This design was run with modified .lib files in place of the original ASAP7 PDK's. Gate delays, capacitances and power were changed (see the excerpt below), so these are not the results of the original ASAP7. The PDK's .lef, .gds and wire RC files are unchanged.

File: config.mk
export PLATFORM = asap7
export DESIGN_NAME = sdram_cmd_arbiter
export DESIGN_NICKNAME = d
export VERILOG_FILES = /design/src/rtl/sdram_cmd_arbiter.sv
export SDC_FILE = /design/constraint.sdc
export NUM_CORES = 1
export LEC_CHECK = 0
export BUFFER_PORTS_ARGS = -buffer_cell BUFx2_ASAP7_75t_R
export CAP_MARGIN = 20
export CORE_ASPECT_RATIO = 2
export CORE_MARGIN = 1
export CORE_UTILIZATION = 53
export CORNER = TC
export DETAILED_ROUTE_END_ITERATION = 7
export GPL_TIMING_DRIVEN = 0
export PLACE_DENSITY = 0.8
export SLEW_MARGIN = 25
export SYNTH_ARGS = -nofsm -noshare
export SYNTH_HDL_FRONTEND = slang
export SYNTH_SLANG_ARGS = --single-unit
export TC_NLDM_LIB_FILES = /design/modified/asap7sc7p5t_AO_RVT_TT_nldm_211120.lib /design/modified/asap7sc7p5t_INVBUF_RVT_TT_nldm_220122.lib /design/modified/asap7sc7p5t_OA_RVT_TT_nldm_211120.lib /design/modified/asap7sc7p5t_SIMPLE_RVT_TT_nldm_211120.lib /design/modified/asap7sc7p5t_SEQ_RVT_TT_nldm_220123.lib
File: constraint.sdc
# times in ps, capacitances in fF
create_clock -name Clk -period 590 [get_ports Clk]
set_input_delay 29.5 -clock Clk [delete_from_list [all_inputs] [get_ports Clk]]
set_output_delay 29.5 -clock Clk [all_outputs]
set_load 1 [all_outputs]
File: src/rtl/sdram_cmd_arbiter.sv
// SDRAM command bus owner: init passthrough, then periodic auto-refresh with debt tracking
// and a single granted access requester. All outputs registered. Optional RefCnt via SDRAM_REFCNT_EN.
module sdram_cmd_arbiter #(
    parameter int SDRAMMHZ     = 100,
    parameter int REFPERIOD_NS = 7800,
    parameter int CYCNUMRP     = 2,
    parameter int CYCNUMRFC    = 7,
    parameter int REFDEBT      = 4
) (
    input  logic        Clk,
    input  logic        Rest,
    input  logic [3:0]  InitCmd,
    input  logic [12:0] InitMode,
    input  logic        InitDone,
    input  logic        ReInit,
    input  logic        AccReq,
    input  logic [3:0]  AccCmd,
    input  logic [12:0] AccAddr,
    input  logic [1:0]  AccBa,
    input  logic        AccDone,
    output logic        AccGnt,
    output logic        AccUrgent,
    output logic [3:0]  SdramCmd,
    output logic [12:0] SdramAddr,
    output logic [1:0]  SdramBa
`ifdef SDRAM_REFCNT_EN
    ,
    output logic [15:0] RefCnt
`endif
);

    localparam int REFCYC = REFPERIOD_NS * SDRAMMHZ / 1000;
    localparam int TMR_W  = (REFCYC > 1) ? $clog2(REFCYC) : 1;
    localparam int DEBT_W = $clog2(REFDEBT + 1);
    localparam int PH_MAX = (CYCNUMRP > CYCNUMRFC) ? CYCNUMRP : CYCNUMRFC;
    localparam int PH_W   = (PH_MAX > 1) ? $clog2(PH_MAX) : 1;

    localparam logic [3:0] CMD_NOP  = 4'b0111;
    localparam logic [3:0] CMD_PRE  = 4'b0010;
    localparam logic [3:0] CMD_AREF = 4'b0001;

    typedef enum logic [2:0] {
        S_INIT,
        S_IDLE,
        S_REF_PRE,
        S_REF_AR,
        S_ACCESS
    } state_t;

    state_t              state, state_nxt;
    logic [TMR_W-1:0]    timer;
    logic [DEBT_W-1:0]   debt, debt_nxt;
    logic [PH_W-1:0]     phase, phase_nxt;
    logic                wrap, ref_pend, ref_done, ar_issue;
    logic [3:0]          cmd_nxt;
    logic [12:0]         addr_nxt;
    logic [1:0]          ba_nxt;
    logic                gnt_nxt;

    assign wrap     = (state != S_INIT) && (timer == TMR_W'(REFCYC - 1));
    // A wrap this cycle already counts as owed, so a simultaneous AccReq loses to it.
    assign ref_pend = (debt != '0) || wrap;

    always_comb begin
        state_nxt = state;
        phase_nxt = phase;
        cmd_nxt   = CMD_NOP;
        addr_nxt  = '0;
        ba_nxt    = '0;
        gnt_nxt   = 1'b0;
        ref_done  = 1'b0;
        ar_issue  = 1'b0;
        case (state)
            S_INIT: begin
                cmd_nxt  = InitCmd;
                addr_nxt = InitMode;
                if (InitDone) state_nxt = S_IDLE;
            end
            S_IDLE: begin
                if (ReInit) begin
                    state_nxt = S_INIT;
                end else if (ref_pend) begin
                    state_nxt = S_REF_PRE;
                    phase_nxt = '0;
                    cmd_nxt   = CMD_PRE;
                    addr_nxt  = 13'h0400;
                end else if (AccReq) begin
                    state_nxt = S_ACCESS;
                    gnt_nxt   = 1'b1;
                end
            end
            S_REF_PRE: begin
                if (phase == PH_W'(CYCNUMRP - 1)) begin
                    state_nxt = S_REF_AR;
                    phase_nxt = '0;
                    cmd_nxt   = CMD_AREF;
                    ar_issue  = 1'b1;
                end else begin
                    phase_nxt = phase + 1'b1;
                end
            end
            S_REF_AR: begin
                if (phase == PH_W'(CYCNUMRFC - 1)) begin
                    state_nxt = S_IDLE;
                    ref_done  = 1'b1;
                end else begin
                    phase_nxt = phase + 1'b1;
                end
            end
            S_ACCESS: begin
                if (AccDone) begin
                    state_nxt = S_IDLE;
                end else begin
                    gnt_nxt  = 1'b1;
                    cmd_nxt  = AccCmd;
                    addr_nxt = AccAddr;
                    ba_nxt   = AccBa;
                end
            end
            default: state_nxt = S_INIT;
        endcase
    end

    // Wrap and completion in the same cycle cancel out, even when saturated.
    always_comb begin
        debt_nxt = debt;
        if (wrap && !ref_done) begin
            if (debt != DEBT_W'(REFDEBT)) debt_nxt = debt + 1'b1;
        end else if (ref_done && !wrap) begin
            debt_nxt = debt - 1'b1;
        end
    end

    always_ff @(posedge Clk) begin
        if (Rest) begin
            state     <= S_INIT;
            phase     <= '0;
            timer     <= '0;
            debt      <= '0;
            SdramCmd  <= CMD_NOP;
            SdramAddr <= '0;
            SdramBa   <= '0;
            AccGnt    <= 1'b0;
            AccUrgent <= 1'b0;
        end else begin
            state     <= state_nxt;
            phase     <= phase_nxt;
            debt      <= debt_nxt;
            SdramCmd  <= cmd_nxt;
            SdramAddr <= addr_nxt;
            SdramBa   <= ba_nxt;
            AccGnt    <= gnt_nxt;
            AccUrgent <= (debt_nxt == DEBT_W'(REFDEBT));
            if (state == S_INIT || wrap) timer <= '0;
            else                         timer <= timer + 1'b1;
        end
    end

`ifdef SDRAM_REFCNT_EN
    always_ff @(posedge Clk) begin
        if (Rest || (state == S_IDLE && ReInit)) RefCnt <= '0;
        else if (ar_issue)                      RefCnt <= RefCnt + 1'b1;
    end
`endif

endmodule

File: asap7_excerpts/config.mk
# Excerpt of asap7/config.mk
# The design's config.mk overrides what is set with ?=.
export DONT_USE_CELLS          = *x1p*_ASAP7* *xp*_ASAP7*
export DONT_USE_CELLS          += SDF* ICG*
export IO_PLACER_H             ?= M4
export IO_PLACER_V             ?= M5
export PLACE_DENSITY ?= 0.60
export MIN_ROUTING_LAYER       ?= M2
export MIN_CLK_ROUTING_LAYER   ?= M4
export MAX_ROUTING_LAYER       ?= M7
File: asap7_excerpts/tech.lef
# Excerpt of asap7/lef/asap7_tech_1x_201209.lef
LAYER M1
  TYPE ROUTING ;
  DIRECTION VERTICAL ;
  PITCH 0.036 ;
  WIDTH 0.018 ;
END M1
LAYER M2
  TYPE ROUTING ;
  DIRECTION HORIZONTAL ;
  WIDTH 0.018 ;
  PITCH 0.045 0.036 ;
END M2
LAYER M3
  TYPE ROUTING ;
  DIRECTION VERTICAL ;
  PITCH 0.036 ;
  WIDTH 0.018 ;
END M3
LAYER M4
  TYPE ROUTING ;
  DIRECTION HORIZONTAL ;
  PITCH 0.048 ;
  WIDTH 0.024 ;
END M4
LAYER M5
  TYPE ROUTING ;
  DIRECTION VERTICAL ;
  PITCH 0.048 ;
  WIDTH 0.024 ;
END M5
LAYER M6
  TYPE ROUTING ;
  DIRECTION HORIZONTAL ;
  PITCH 0.064 ;
  WIDTH 0.032 ;
END M6
LAYER M7
  TYPE ROUTING ;
  DIRECTION VERTICAL ;
  PITCH 0.064 ;
  WIDTH 0.032 ;
  TYPE ROUTING ;
  DIRECTION VERTICAL ;
END M7
# Excerpt of asap7/lef/asap7sc7p5t_28_R_1x_220121a.lef
SITE asap7sc7p5t
  CLASS CORE ;
  SIZE 0.054 BY 0.270 ;
END asap7sc7p5t
File: asap7_excerpts/setRC.tcl
# Excerpt of asap7/setRC.tcl
# kohm/um and fF/um, for estimates until the routed wires are extracted.
set_layer_rc -layer M2 -resistance 4.62311E-02 -capacitance 1.84542E-01
set_layer_rc -layer M3 -resistance 3.63251E-02 -capacitance 1.53955E-01
set_layer_rc -layer M4 -resistance 2.03083E-02 -capacitance 1.89434E-01
set_layer_rc -layer M5 -resistance 1.93005E-02 -capacitance 1.71593E-01
set_layer_rc -layer M6 -resistance 1.18619E-02 -capacitance 1.76146E-01
set_layer_rc -layer M7 -resistance 1.25311E-02 -capacitance 1.47030E-01
set_wire_rc -signal -resistance 3.23151E-02 -capacitance 1.73323E-01
set_wire_rc -clock -resistance 5.13971E-02 -capacitance 1.44549E-01
File: asap7_excerpts/modified/cells.lib
/* modified .lib: these are not the original PDK's values */
/* An excerpt, not the whole library; the values are the modified ones that the flow read. Cells:
   for some kinds of gate, the type with the most total area after synthesis of run 1. Some cells of
   the worst setup path after layout of run 1 are included. Some of that path's arcs have their
   delay table, with only the index points near the path's slews and loads. Where several tables fit
   an arc's edges, the slowest sets its delay; tables that set no delay on this path are left out.
   The other tables are samples, cut to their first index points. Units and nominal conditions, the
   same in each file, are given once. Other cells, attributes and tables are omitted. */
/* /design/modified/asap7sc7p5t_AO_RVT_TT_nldm_211120.lib (modified) */
library (asap7sc7p5t_AO_RVT_TT_nldm_211120) {
  delay_model : table_lookup;
  capacitive_load_unit (1,ff);
  leakage_power_unit : "1pW";
  time_unit : "1ps";
  voltage_unit : "1V";
  input_threshold_pct_fall : 50;
  input_threshold_pct_rise : 50;
  nom_voltage : 0.7;
  output_threshold_pct_fall : 50;
  output_threshold_pct_rise : 50;
  slew_lower_threshold_pct_fall : 10;
  slew_lower_threshold_pct_rise : 10;
  slew_upper_threshold_pct_fall : 90;
  slew_upper_threshold_pct_rise : 90;
  lu_table_template (delay_template_7x7_x1) {
    variable_1 : input_net_transition;
    variable_2 : total_output_net_capacitance;
  }
  power_lut_template (power_template_7x7_x1) {
    variable_1 : input_transition_time;
    variable_2 : total_output_net_capacitance;
  }
  cell (AO32x1_ASAP7_75t_R) {
    area : 0.11664;
    leakage_power () {
      value : 122.516;
    }
    pin (Y) {
      direction : output;
      function : "(A1 * A2 * A3) + (B1 * B2)";
      timing () {
        related_pin : "A1";
        timing_sense : positive_unate;
        timing_type : combinational;
        cell_rise (delay_template_7x7_x1) {
          index_1 ("5, 10, 20");
          index_2 ("0.72, 1.44, 2.88");
          values ( \
            "34.1934, 39.8645, 49.8006", \
            "36.1917, 41.9457, 51.8782", \
            "40.9325, 46.6713, 56.6031" \
          );
        }
      }
      internal_power () {
        related_pin : "B2";
        when : "(!A1 * !A2 * !A3 * B1)";
        rise_power (power_template_7x7_x1) {
          index_1 ("5, 10");
          index_2 ("0.72, 1.44, 2.88");
          values ( \
            "0.121225, 0.125622, 0.130152", \
            "0.118247, 0.122593, 0.127237" \
          );
        }
      }
    }
    pin (A1) {
      direction : input;
      capacitance : 0.416991;
    }
    pin (A2) {
      direction : input;
      capacitance : 0.346004;
    }
    pin (A3) {
      direction : input;
      capacitance : 0.386221;
    }
    pin (B1) {
      direction : input;
      capacitance : 0.367732;
    }
    pin (B2) {
      direction : input;
      capacitance : 0.33294;
    }
  }
}
/* /design/modified/asap7sc7p5t_INVBUF_RVT_TT_nldm_220122.lib (modified) */
library (asap7sc7p5t_INVBUF_RVT_TT_nldm_211120) {
  lu_table_template (delay_template_7x7_x1) {
    variable_1 : input_net_transition;
    variable_2 : total_output_net_capacitance;
  }
  cell (BUFx2_ASAP7_75t_R) {
    area : 0.0729;
    leakage_power () {
      value : 199.182;
    }
    pin (Y) {
      direction : output;
      function : "A";
      timing () {
        related_pin : "A";
        timing_sense : positive_unate;
        timing_type : combinational;
        cell_rise (delay_template_7x7_x1) {
          index_1 ("5, 10, 20");
          index_2 ("1.44, 2.88");
          values ( \
            "25.5373, 30.5371", \
            "28.2179, 33.1127", \
            "33.0895, 38.0174" \
          );
        }
      }
    }
    pin (A) {
      direction : input;
      capacitance : 0.45948;
    }
  }
  cell (INVx1_ASAP7_75t_R) {
    area : 0.04374;
    leakage_power () {
      value : 71.1107;
    }
    pin (Y) {
      direction : output;
      function : "!A";
      timing () {
        related_pin : "A";
        timing_sense : negative_unate;
        timing_type : combinational;
        cell_rise (delay_template_7x7_x1) {
          index_1 ("5, 10");
          index_2 ("0.72, 1.44");
          values ( \
            "7.32158, 10.4317", \
            "9.22132, 12.3129" \
          );
        }
      }
    }
    pin (A) {
      direction : input;
      capacitance : 0.657124;
    }
  }
}
/* /design/modified/asap7sc7p5t_OA_RVT_TT_nldm_211120.lib (modified) */
library (asap7sc7p5t_OA_RVT_TT_nldm_211120) {
  lu_table_template (delay_template_7x7_x1) {
    variable_1 : input_net_transition;
    variable_2 : total_output_net_capacitance;
  }
  cell (OA21x2_ASAP7_75t_R) {
    area : 0.10206;
    leakage_power () {
      value : 142.258;
    }
    pin (Y) {
      direction : output;
      function : "(A1 * B) + (A2 * B)";
      timing () {
        related_pin : "A1";
        timing_sense : positive_unate;
        timing_type : combinational;
        cell_rise (delay_template_7x7_x1) {
          index_1 ("5, 10, 20");
          index_2 ("1.44, 2.88, 5.76");
          values ( \
            "28.1868, 33.115, 41.6688", \
            "30.2191, 35.144, 43.6872", \
            "34.6428, 39.4929, 48.0511" \
          );
        }
      }
    }
    pin (A1) {
      direction : input;
      capacitance : 0.660074;
    }
    pin (A2) {
      direction : input;
      capacitance : 0.69602;
    }
    pin (B) {
      direction : input;
      capacitance : 0.681458;
    }
  }
}
/* /design/modified/asap7sc7p5t_SIMPLE_RVT_TT_nldm_211120.lib (modified) */
library (asap7sc7p5t_SIMPLE_RVT_TT_nldm_211120) {
  lu_table_template (delay_template_7x7_x1) {
    variable_1 : input_net_transition;
    variable_2 : total_output_net_capacitance;
  }
  power_lut_template (power_template_7x7_x1) {
    variable_1 : input_transition_time;
    variable_2 : total_output_net_capacitance;
  }
  cell (AND2x2_ASAP7_75t_R) {
    area : 0.08748;
    leakage_power () {
      value : 172.254;
    }
    pin (Y) {
      direction : output;
      function : "(A * B)";
      timing () {
        related_pin : "B";
        timing_sense : positive_unate;
        timing_type : combinational;
        cell_rise (delay_template_7x7_x1) {
          index_1 ("10, 20, 40");
          index_2 ("1.44, 2.88, 5.76");
          values ( \
            "27.565, 32.2881, 40.5024", \
            "31.558, 36.2463, 44.485", \
            "38.2331, 43.036, 51.3696" \
          );
        }
      }
      internal_power () {
        related_pin : "B";
        rise_power (power_template_7x7_x1) {
          index_1 ("5, 10, 20");
          index_2 ("1.44, 2.88");
          values ( \
            "0.241634, 0.252573", \
            "0.236967, 0.247786", \
            "0.22856, 0.234839" \
          );
        }
      }
    }
    pin (A) {
      direction : input;
      capacitance : 0.594491;
    }
    pin (B) {
      direction : input;
      capacitance : 0.647376;
    }
  }
  cell (NAND2x1_ASAP7_75t_R) {
    area : 0.08748;
    leakage_power () {
      value : 124.08;
    }
    pin (Y) {
      direction : output;
      function : "(!A) + (!B)";
      timing () {
        related_pin : "A";
        timing_sense : negative_unate;
        timing_type : combinational;
        cell_rise (delay_template_7x7_x1) {
          index_1 ("5, 10");
          index_2 ("0.72, 1.44, 2.88");
          values ( \
            "12.5563, 16.143, 23.1386", \
            "14.6319, 18.3363, 25.3086" \
          );
        }
      }
    }
    pin (A) {
      direction : input;
      capacitance : 0.851557;
    }
    pin (B) {
      direction : input;
      capacitance : 0.851685;
    }
  }
  cell (NOR2x1_ASAP7_75t_R) {
    area : 0.08748;
    leakage_power () {
      value : 126.377;
    }
    pin (Y) {
      direction : output;
      function : "(!A * !B)";
      timing () {
        related_pin : "A";
        timing_sense : negative_unate;
        timing_type : combinational;
        cell_rise (delay_template_7x7_x1) {
          index_1 ("5, 10, 20");
          index_2 ("0.72, 1.44, 2.88");
          values ( \
            "14.7189, 19.1684, 27.9339", \
            "17.1035, 21.5881, 30.3992", \
            "20.8895, 25.8797, 34.7381" \
          );
        }
      }
    }
    pin (A) {
      direction : input;
      capacitance : 1.11151;
    }
    pin (B) {
      direction : input;
      capacitance : 1.12907;
    }
  }
  cell (OR2x2_ASAP7_75t_R) {
    area : 0.08748;
    pin (Y) {
      direction : output;
      function : "(A) + (B)";
      timing () {
        related_pin : "B";
        timing_sense : positive_unate;
        timing_type : combinational;
        cell_fall (delay_template_7x7_x1) {
          index_1 ("10, 20, 40, 80");
          index_2 ("1.44, 2.88, 5.76, 11.52");
          values ( \
            "35.6661, 40.7333, 49.161, 64.0205", \
            "40.4361, 45.5042, 53.939, 68.8067", \
            "49.2338, 54.378, 62.8557, 77.7592", \
            "61.6494, 67.0233, 75.7687, 90.962" \
          );
        }
      }
    }
    pin (A) {
      direction : input;
      capacitance : 0.440844;
    }
    pin (B) {
      direction : input;
      capacitance : 0.453065;
    }
  }
  cell (OR3x1_ASAP7_75t_R) {
    area : 0.08748;
    leakage_power () {
      value : 73.102;
    }
    pin (Y) {
      direction : output;
      function : "(A) + (B) + (C)";
      timing () {
        related_pin : "A";
        timing_sense : positive_unate;
        timing_type : combinational;
        cell_fall (delay_template_7x7_x1) {
          index_1 ("40, 80, 160");
          index_2 ("1.44, 2.88, 5.76, 11.52");
          values ( \
            "57.4184, 66.2654, 81.4817, 109.868", \
            "69.6364, 78.7335, 94.5186, 123.137", \
            "87.3961, 96.7702, 112.253, 141.452" \
          );
        }
      }
      timing () {
        related_pin : "C";
        timing_sense : positive_unate;
        timing_type : combinational;
        cell_fall (delay_template_7x7_x1) {
          index_1 ("10, 20, 40, 80, 160");
          index_2 ("0.72, 1.44, 2.88, 5.76");
          values ( \
            "43.0295, 48.3528, 57.1591, 72.3476", \
            "46.1205, 51.4364, 60.2063, 75.4443", \
            "51.5786, 56.9468, 65.7774, 80.9726", \
            "59.3939, 64.9902, 74.1274, 89.5866", \
            "70.9617, 76.9449, 86.5868, 102.617" \
          );
        }
      }
    }
    pin (A) {
      direction : input;
      capacitance : 0.514613;
    }
    pin (B) {
      direction : input;
      capacitance : 0.481164;
    }
    pin (C) {
      direction : input;
      capacitance : 0.481413;
    }
  }
  cell (XNOR2x2_ASAP7_75t_R) {
    area : 0.16038;
    leakage_power () {
      value : 179.768;
    }
    pin (Y) {
      direction : output;
      function : "(A * B) + (!A * !B)";
    }
    pin (A) {
      direction : input;
      capacitance : 1.13801;
    }
    pin (B) {
      direction : input;
      capacitance : 1.10021;
    }
  }
  cell (XOR2x2_ASAP7_75t_R) {
    area : 0.16038;
    pin (Y) {
      direction : output;
      function : "(A * !B) + (!A * B)";
      timing () {
        related_pin : "B";
        timing_sense : negative_unate;
        timing_type : combinational;
        when : "A";
        cell_rise (delay_template_7x7_x1) {
          index_1 ("40, 80");
          index_2 ("1.44, 2.88, 5.76");
          values ( \
            "77.1998, 84.0247, 95.5386", \
            "92.0428, 98.7476, 110.253" \
          );
        }
      }
    }
    pin (A) {
      direction : input;
      capacitance : 1.07738;
    }
    pin (B) {
      direction : input;
      capacitance : 1.13728;
    }
  }
}
/* /design/modified/asap7sc7p5t_SEQ_RVT_TT_nldm_220123.lib (modified) */
library (asap7sc7p5t_SEQ_RVT_TT_nldm_220123) {
  lu_table_template (delay_template_7x7) {
    variable_1 : input_net_transition;
    variable_2 : total_output_net_capacitance;
  }
  power_lut_template (passive_power_template_7x1) {
    variable_1 : input_transition_time;
  }
  cell (DFFHQNx1_ASAP7_75t_R) {
    area : 0.2916;
    leakage_power () {
      value : 266.495;
    }
    pin (QN) {
      direction : output;
      function : "IQN";
      timing () {
        related_pin : "CLK";
        timing_sense : non_unate;
        timing_type : rising_edge;
        cell_fall (delay_template_7x7) {
          index_1 ("40, 80");
          index_2 ("1.44, 2.88, 5.76");
          values ( \
            "94.3541, 107.156, 126.302", \
            "106.268, 119.078, 138.235" \
          );
        }
      }
    }
    pin (CLK) {
      direction : input;
      capacitance : 0.59342;
      internal_power () {
        when : "(!D * !QN)";
        fall_power (passive_power_template_7x1) {
          index_1 ("5, 10");
          values ( \
            "0.797633, 0.792863" \
          );
        }
      }
    }
    pin (D) {
      direction : input;
      capacitance : 0.698528;
    }
    ff (IQN,IQNN) {
      clocked_on : "CLK";
      next_state : "!D";
    }
  }
}
(results with the modified .lib)
# The excerpt's cells in the synthesized netlist of run 1
[synth_cell_usage] cell_type="DFFHQNx1" count=40 total_area_um2=11.664
[synth_cell_usage] cell_type="AND2x2" count=20 total_area_um2=1.750
[synth_cell_usage] cell_type="AO32x1" count=14 total_area_um2=1.633
[synth_cell_usage] cell_type="INVx1" count=36 total_area_um2=1.575
[synth_cell_usage] cell_type="OR3x1" count=17 total_area_um2=1.487
[synth_cell_usage] cell_type="NAND2x1" count=12 total_area_um2=1.050
[synth_cell_usage] cell_type="OA21x2" count=10 total_area_um2=1.021
[synth_cell_usage] cell_type="BUFx2" count=9 total_area_um2=0.656
[synth_cell_usage] cell_type="NOR2x1" count=7 total_area_um2=0.612
[synth_cell_usage] cell_type="XNOR2x2" count=3 total_area_um2=0.481
[synth_cell_usage] cell_type="OR2x2" count=4 total_area_um2=0.350
[synth_cell_usage] cell_type="XOR2x2" count=2 total_area_um2=0.321
[synth_cell_usage] cell_type="types not in the excerpt (18)" count=56 total_area_um2=5.934
[synth_cell_usage] cell_type="all cells" count=230 total_area_um2=28.533

# Slew, load and delay along the final worst setup path of run 1
# Extracted parasitics: loads include the wires, and delays are computed at the effective capacitance, not at the whole load.
[layout_path_start] path_type="reg2reg" launch_clock_arrival_ps=91.0
[layout_arcs] cell_type="DFFHQNx1" arc="CLK -> QN" edges="rise -> fall" wire_delay_in_ps=0.0 in_slew_ps=68.9 fanout=5 load_fF=4.50 cell_delay_ps=126.3
[layout_arcs] cell_type="OR3x1" arc="A -> Y" edges="fall -> fall" wire_delay_in_ps=0.5 in_slew_ps=73.1 fanout=4 load_fF=2.90 cell_delay_ps=76.6
[layout_arcs] cell_type="OR3x1" arc="C -> Y" edges="fall -> fall" wire_delay_in_ps=0.2 in_slew_ps=41.9 fanout=3 load_fF=2.17 cell_delay_ps=61.7
[layout_arcs] cell_type="OR2x2" arc="B -> Y" edges="fall -> fall" wire_delay_in_ps=0.1 in_slew_ps=34.1 fanout=4 load_fF=3.74 cell_delay_ps=54.1
[layout_arcs] cell_type="OR3x1" arc="C -> Y" edges="fall -> fall" wire_delay_in_ps=0.3 in_slew_ps=30.1 fanout=4 load_fF=3.79 cell_delay_ps=67.7
[layout_arcs] cell_type="XOR2x2" arc="B -> Y" edges="fall -> rise" wire_delay_in_ps=0.4 in_slew_ps=51.2 fanout=1 load_fF=0.73 cell_delay_ps=78.0
[layout_arcs] cell_type="AND2x2" arc="B -> Y" edges="rise -> rise" wire_delay_in_ps=0.1 in_slew_ps=18.2 fanout=1 load_fF=0.76 cell_delay_ps=28.6
[layout_path_end] arrival_ps=585.6 t_required_ps=670.3 path_slack_ps=84.7

(results with the modified .lib)
==> summary.md, run 1 <==
| Metric | Value |
|---|---|
| Hold WC Path Type | `in -> reg` |
| Leakage | `0.0410 uW` |
| PnR worst setup slack | `approximately 85 ps` |
| Crit Reg-Reg Endpoint | `timer[8]` |
| Layout Cells excl Fill | `416` |
| Min-Delay Startpoint | `Rest` |
| Global-route wire length before repair | `between 1 and 1.5 mm` |
| Buffers on Ports | `61` |
| Clock skew | `around 9.0 ps` |
| Setup total negative slack | `0 ps` |
| DRC violations left | `0` |
| M4 WL | `roughly 58 um` |
| Grt ovf | `0` |
| IO Count | `between 60 and 70` |
| R2r worst-path depth | `6` |
| Min Tclk post-route | `505 ps` |
| Most frequent cells in the layout | `116 x BUFx2, 40 x DFFHQNx1, 36 x INVx1, 20 x AND2x2` |
| Ys async rst share | `0%` |
| CTS tree | `built` |
| Mapped cell area | `between 20 and 30 um2` |
| DR iter-0 viols | `50` |
| Main combinational cell family by area after synthesis | `simple AND/OR/NAND/NOR gates` |
| Cell-by-cell trace of the critical path | `OR3x1 -> OR3x1 -> OR2x2 -> OR3x1 -> XOR2x2 -> AND2x2` |
| Crit path max fanout | `5` |
| Hold path cells | `4` |
| CTS resizes | `0` |
| Seq/Total Area, Yosys | `about two fifths` |
| Most used flip-flop cell after synthesis | `DFFHQNx1` |
| Avg Cell Area, Syn | `~0.12 um2` |
| Hold endpoint | `timer[1]` |
| Synth cell types | `30` |
| CTS sink cnt | `40` |
| Critical Path RT | `670 ps` |
| # setup viols final | `0` |
| Slack of the worst reg-to-reg path | `85 ps` |
| Overall routing resource usage | `~9%` |
| Post-Place Cell Area | `35.2 um2` |
| Die Area | `a little under 90 um2` |
| Design Area, Final | `38.8 um2` |
| WL final | `619 um` |
| Fmax | `1980 MHz` |
| CP top delay family | `simple AND/OR/NAND/NOR gates` |
| Clock Path Buffers | `2` |
| Wire per inst | `1.49 um` |
| Cell row count | `38` |
| XOR/XNOR Fraction of Synth Area | `approximately 2.8%` |
| Vias per inst | `approximately 5.8` |
| Number of H-tree levels | `2` |
| Final Max Slew Viols | `0` |
| Critical path's slowest cell | `DFFHQNx1` |
| Worst Setup Start Kind | `register` |
| Crit Path Class | `reg -> reg` |
| Area grow syn2layout | `36.0%` |
| Syn Inst Count | `230` |
| Dpl cells | `~370` |
| Adder-Cell Fraction of Synth Area | `0%` |
| Layout cell share with drive strength beyond 1 | `49.1%` |
| Worst rel slew slack | `48.5%` |
| Critical Path Most Common Cell | `OR3x1` |
| #FFs+latches synth | `40` |
| DRT M2 WL | `216 um` |
| Clock Tree Root | `BUFx2` |
| Routability congestion estimate | `between 0.4 and 0.5` |
| Most common cell after layout, fill and taps aside | `BUFx2` |
| Via count | `between 2000 and 2500` |
| Max rail drop VDD | `about 0.0034 V` |
| Die Height | `12.4 um` |
| Worst r2r src | `timer[0]` |
| Core Region | `approximately 53 um2` |
| Detail Route M3 WL | `between 300 and 400 um` |
| Status | `completed` |
| Final Power | `roughly 220 uW` |
| Vias in the first global route | `2404` |
| CP arrival | `586 ps` |
| Compound-Gate Fraction of Synth Area | `19.8%` |
| CP Capture Type | `register` |
| Reg clk slew, reported paths | `roughly 70 ps` |
| # nets final | `approximately 380` |
| MaxCap Viol Count | `0` |
| Final hold viol count | `0` |
| Largest net degree at the start of global routing | `14` |
| Initial Util | `around 54%` |
| Post-synthesis simple-gate area fraction | `27.9%` |
| Syn Nets | `about 270` |
| DRT Pass-1 Iters | `2` |
| ANT nets after route | `0` |
| RSZ-0062 raised after global routing | `false` |
| Setup Fix Bufs, Post-CTS | `0` |
| Cell Pwr Density | `roughly 5700 mW/mm2` |
| Yosys warns | `1` |
| Number of buffers created by CTS | `5` |
| Slew @ Worst Pin | `about 160 ps` |
| Fin crit share | `85.6%` |
| Worst stage delay on the critical path | `126 ps` |
| Worst Path Buf+Inv | `0` |
| Die X | `~7.2 um` |
| DP Worst Slack | `approximately 92 ps` |
| Antenna fix cells | `0` |
| # fillers | `approximately 270` |
| Post-DP HPWL | `roughly 430 um` |
| Cts-stage hold buffer count | `40` |
| Skew-Pair Late Insertion Delay | `slightly above 90 ps` |
[worst min-delay path, stage by stage]
cell,delay (ps)
BUFx2,19
BUFx2,40
OR3x1,32
INVx1,9
[synth_stat cells (all sizes together), types with 2 or more instances]
cell,n,share of area (%)
BUF,11,3.1
OR5,2,0.82
XNOR2,3,1.7
OR2,4,1.2
OAI21,5,2.0
NAND2,12,3.7
OR4,5,1.8
AO32,14,5.7
OR3,17,5.2
OA211,4,1.6
XOR2,2,1.1
OA21,10,3.6
AOI21,2,0.82
AND3,18,5.6
INV,36,5.5
AND2,20,6.1
NOR2,7,2.1
AO21,10,3.1
DFFHQN,40,41
[metrics by stage]
| step | utilization [%] | hold slack, ps |
|---|---|---|
| after floorplan | - | 32.3 |
| after global placement | 66.9 | 59.7 |
| after detailed placement | 66.9 | 60.3 |
| after CTS | 73.6 | 1.19 |
| after global routing | 73.7 | 0.312 |
| final | 73.7 | 2.30 |
[flip-flops by register name, indices dropped and copies added (netlist names)]
signal and flops:
AccGnt 1, SdramBa 2, AccUrgent 1, phase 3, state 3, timer 10, SdramAddr 13, debt 3
SdramCmd 4
[metal layers]
metal	global-route usage, %	vias to the layer above	share of wire (%)
M1	-	1007	-
M2	17.9	1251	35
M3	19.2	136	52
M4	3.24	30	9.4
M5	3.56	0	4.0
M6	0	0	0
M7	0	-	0
[where the power goes]
part	internal [uW]	switching (uW)	total, uW
Combinational	32.0	16.9	48.9
Sequential	119	1.88	121
Clock	17.2	33.7	50.8
[worst max-delay path by stage]
stage,startpoint,endpoint,depth (start not counted)
floorplan,timer[0],timer[8],6
global placement,timer[0],timer[8],6
detailed placement,timer[0],timer[8],6
CTS,timer[0],timer[8],6
global route,timer[0],timer[8],6
finish,timer[0],timer[8],6
[final cells by class]
| class | instances | area (um2) | area share, % |
|---|---|---|---|
| Clock buffer | 5 | 0.365 | 0.939 |
| Buffer | 11 | 0.889 | 2.29 |
| Sequential cell | 40 | 11.7 | 30.1 |
| Clock inverter | 3 | 0.262 | 0.676 |
| Tap cell | 76 | 2.22 | 5.71 |
| Timing Repair Buffer | 102 | 7.44 | 19.2 |
| Multi-Input combinational cell | 143 | 14.4 | 37.1 |
| Inverter | 36 | 1.57 | 4.06 |
[cells by family (layout without fill, tap and decap cells)]
logic type | count (synthesis) | count (layout)
DFF | 40 | 40
and+or+nand+nor | 88 | 88
xor gates and xnor gates | 5 | 5
AOI/OAI and AO/OA | 50 | 50
buffers and inverters | 47 | 157
(Power assumes the default switching activity.)
==> run 2: changes to the inputs <==
--- a/config.mk
+++ b/config.mk
@@ -5,15 +5,16 @@
 export SDC_FILE = /design/constraint.sdc
 export NUM_CORES = 1
 export LEC_CHECK = 0
-export BUFFER_PORTS_ARGS = -buffer_cell BUFx2_ASAP7_75t_R
 export CAP_MARGIN = 20
 export CORE_ASPECT_RATIO = 2
 export CORE_MARGIN = 1
-export CORE_UTILIZATION = 53
+export CORE_UTILIZATION = 60
 export CORNER = TC
+export CTS_BUF_LIST = BUFx8_ASAP7_75t_R
 export DETAILED_ROUTE_END_ITERATION = 7
+export DONT_BUFFER_PORTS = 1
 export GPL_TIMING_DRIVEN = 0
-export PLACE_DENSITY = 0.8
+export PLACE_DENSITY = 0.77
 export SLEW_MARGIN = 25
 export SYNTH_ARGS = -nofsm -noshare
 export SYNTH_HDL_FRONTEND = slang
(results with the modified .lib)
==> summary.md, run 2 (synthesized netlist as in run 1, its figures left out) <==
| Metric | Value |
|---|---|
| Routability congestion estimate | `0.519 (was 0.485)` |
| RSZ-0062 raised after global routing | `false (unchanged)` |
| # nets final | `315 (was 381)` |
| Hold WC Path Type | `in -> reg (unchanged)` |
| Clock Tree Root | `BUFx8 (was BUFx2)` |
| Status | `completed (unchanged)` |
| Worst rel slew slack | `47.9% (was 48.5%)` |
| Die Area | `80.8 um2 (was 89.0 um2)` |
| DR iter-0 viols | `50 (unchanged)` |
| CTS tree | `built (unchanged)` |
| Number of H-tree levels | `2 (unchanged)` |
| Initial Util | `62.8% (was 54.2%)` |
| DRT Pass-1 Iters | `2 (unchanged)` |
| Critical Path RT | `646 ps (was 670 ps)` |
| Largest net degree at the start of global routing | `13 (was 14)` |
| Clock Path Buffers | `2 (unchanged)` |
| Crit path max fanout | `5 (unchanged)` |
| Post-DP HPWL | `434 um (about the same)` |
| Skew-Pair Late Insertion Delay | `74 ps (was 92 ps)` |
| Vias per inst | `6.15 (was 5.83)` |
| Layout cell share with drive strength beyond 1 | `36.5% (was 49.1%)` |
| Wire per inst | `1.62 um (was 1.49 um)` |
| Via count | `2114 (was 2424)` |
| Grt ovf | `0 (unchanged)` |
| CP arrival | `557 ps (was 586 ps)` |
| Biggest regs | `SdramAddr: 13 flops, timer: 10 flops, SdramCmd: 4 flops (unchanged)` |
| Slew @ Worst Pin | `167 ps (was 165 ps)` |
| Min Tclk post-route | `500 ps (was 505 ps)` |
| IO Count | `63 (unchanged)` |
| Final hold viol count | `0 (unchanged)` |
| Reg clk slew, reported paths | `26 ps (was 70 ps)` |
| # fillers | `226 (was 271)` |
| Number of buffers created by CTS | `5 (unchanged)` |
| Cell Pwr Density | `6860 mW/mm2 (was 5680 mW/mm2)` |
| Overall routing resource usage | `8.57% (was 9.05%)` |
| Design Area, Final | `34.3 um2 (was 38.8 um2)` |
| Most frequent cells in the layout | `45 x BUFx2, 40 x DFFHQNx1, 37 x INVx1, 20 x AND2x2 (was 116 x BUFx2, 40 x DFFHQNx1, 36 x INVx1, 20 x AND2x2)` |
| Core Region | `45.4 um2 (was 52.6 um2)` |
| DP Worst Slack | `89.1 ps (was 91.5 ps)` |
| Die X | `6.88 um (was 7.19 um)` |
| Setup Fix Bufs, Post-CTS | `0 (unchanged)` |
| WL final | `558 um (was 619 um)` |
| ANT nets after route | `0 (unchanged)` |
| Area grow syn2layout | `20.1% (was 36.0%)` |
| Crit Path Class | `reg -> reg (unchanged)` |
| MaxCap Viol Count | `0 (unchanged)` |
| CTS resizes | `0 (unchanged)` |
| Hold slack | `1.90 ps (was 2.30 ps)` |
| Cts-stage hold buffer count | `36 (was 40)` |
| Die Height | `11.8 um (was 12.4 um)` |
| Cell row count | `35 (was 38)` |
| Buffers on Ports | `0 (was 61)` |
| Largest Register | `SdramAddr (unchanged)` |
| CTS sink cnt | `40 (unchanged)` |
| Flip-flop count of the largest register after layout | `13 (unchanged)` |
| Final Max Slew Viols | `0 (unchanged)` |
| CP Capture Type | `register (unchanged)` |
| # setup viols final | `0 (unchanged)` |
| Final Power | `235 uW (was 220 uW)` |
| Worst Setup Start Kind | `register (unchanged)` |
| Clock skew | `3.92 ps (was 9.03 ps)` |
| Global-route wire length before repair | `908 um (was 1.03 mm)` |
| Fmax | `2000 MHz (was 1980 MHz)` |
| Post-Place Cell Area | `30.6 um2 (was 35.2 um2)` |
| Setup total negative slack | `0 ps (unchanged)` |
| Vias in the first global route | `2115 (was 2404)` |
| Fin crit share | `84.8% (was 85.6%)` |
| Leakage | `0.0345 uW (was 0.0410 uW)` |
| Antenna fix cells | `0 (unchanged)` |
| DRC violations left | `0 (unchanged)` |
| Max rail drop VDD | `0.00356 V (was 0.00338 V)` |
| PnR worst setup slack | `89.6 ps (was 84.7 ps)` |
| Most common cell after layout, fill and taps aside | `BUFx2 (unchanged)` |
==> run 2: path summary, 6_finish.rpt <==
kind,startpoint,endpoint,slack (ps),cells after the start
worst max-delay path,timer[0],timer[8],90,6
worst min-delay path,AccBa[1],SdramBa[1],2,3
worst max register to register,timer[0],timer[8],90,6
worst min register to register,timer[3],timer[3],109,2
==> run 2: layout make-up <==
class	instances	area, um2	area share [%]
timing repair buffer	36	2.62	7.66
buffer	11	0.889	2.59
inverter	36	1.57	4.59
clock inverter	3	0.204	0.595
clock buffer	5	0.875	2.55
tap	70	2.04	5.95
multi-input combinational	143	14.4	42.0
sequential	40	11.7	34.0
==> run 2: metrics by stage <==
stage / std cells / utilization (%)
final: 344 / 75.5
after global routing: 344 / 75.5
after CTS: 344 / 75.5
after detailed placement: 300 / 67.3
after global placement: 300 / 67.3
after floorplan: 230 / -
==> run 2: worst max-delay path, stage by stage, from the launching register on <==
cell and delay (ps):
DFFHQNx1 113, OR3x1 77, OR3x1 62, OR2x2 55, OR3x1 67, XOR2x2 78
AND2x2 29
==> run 2: layer usage <==
layer	global-route usage [%]	wire length, um	up-vias
M4	2.46	39	34
M1	-	-	875
M2	14.9	177	1075
M7	0	0	-
M6	0	0	0
M5	4.48	43	0
M3	19.6	298	130
==> run 2: report_power, final <==
| part | switching (uW) | internal [uW] |
|---|---|---|
| Clock | 31.0 | 46.2 |
| Combinational | 14.6 | 22.3 |
| Sequential | 1.90 | 119 |
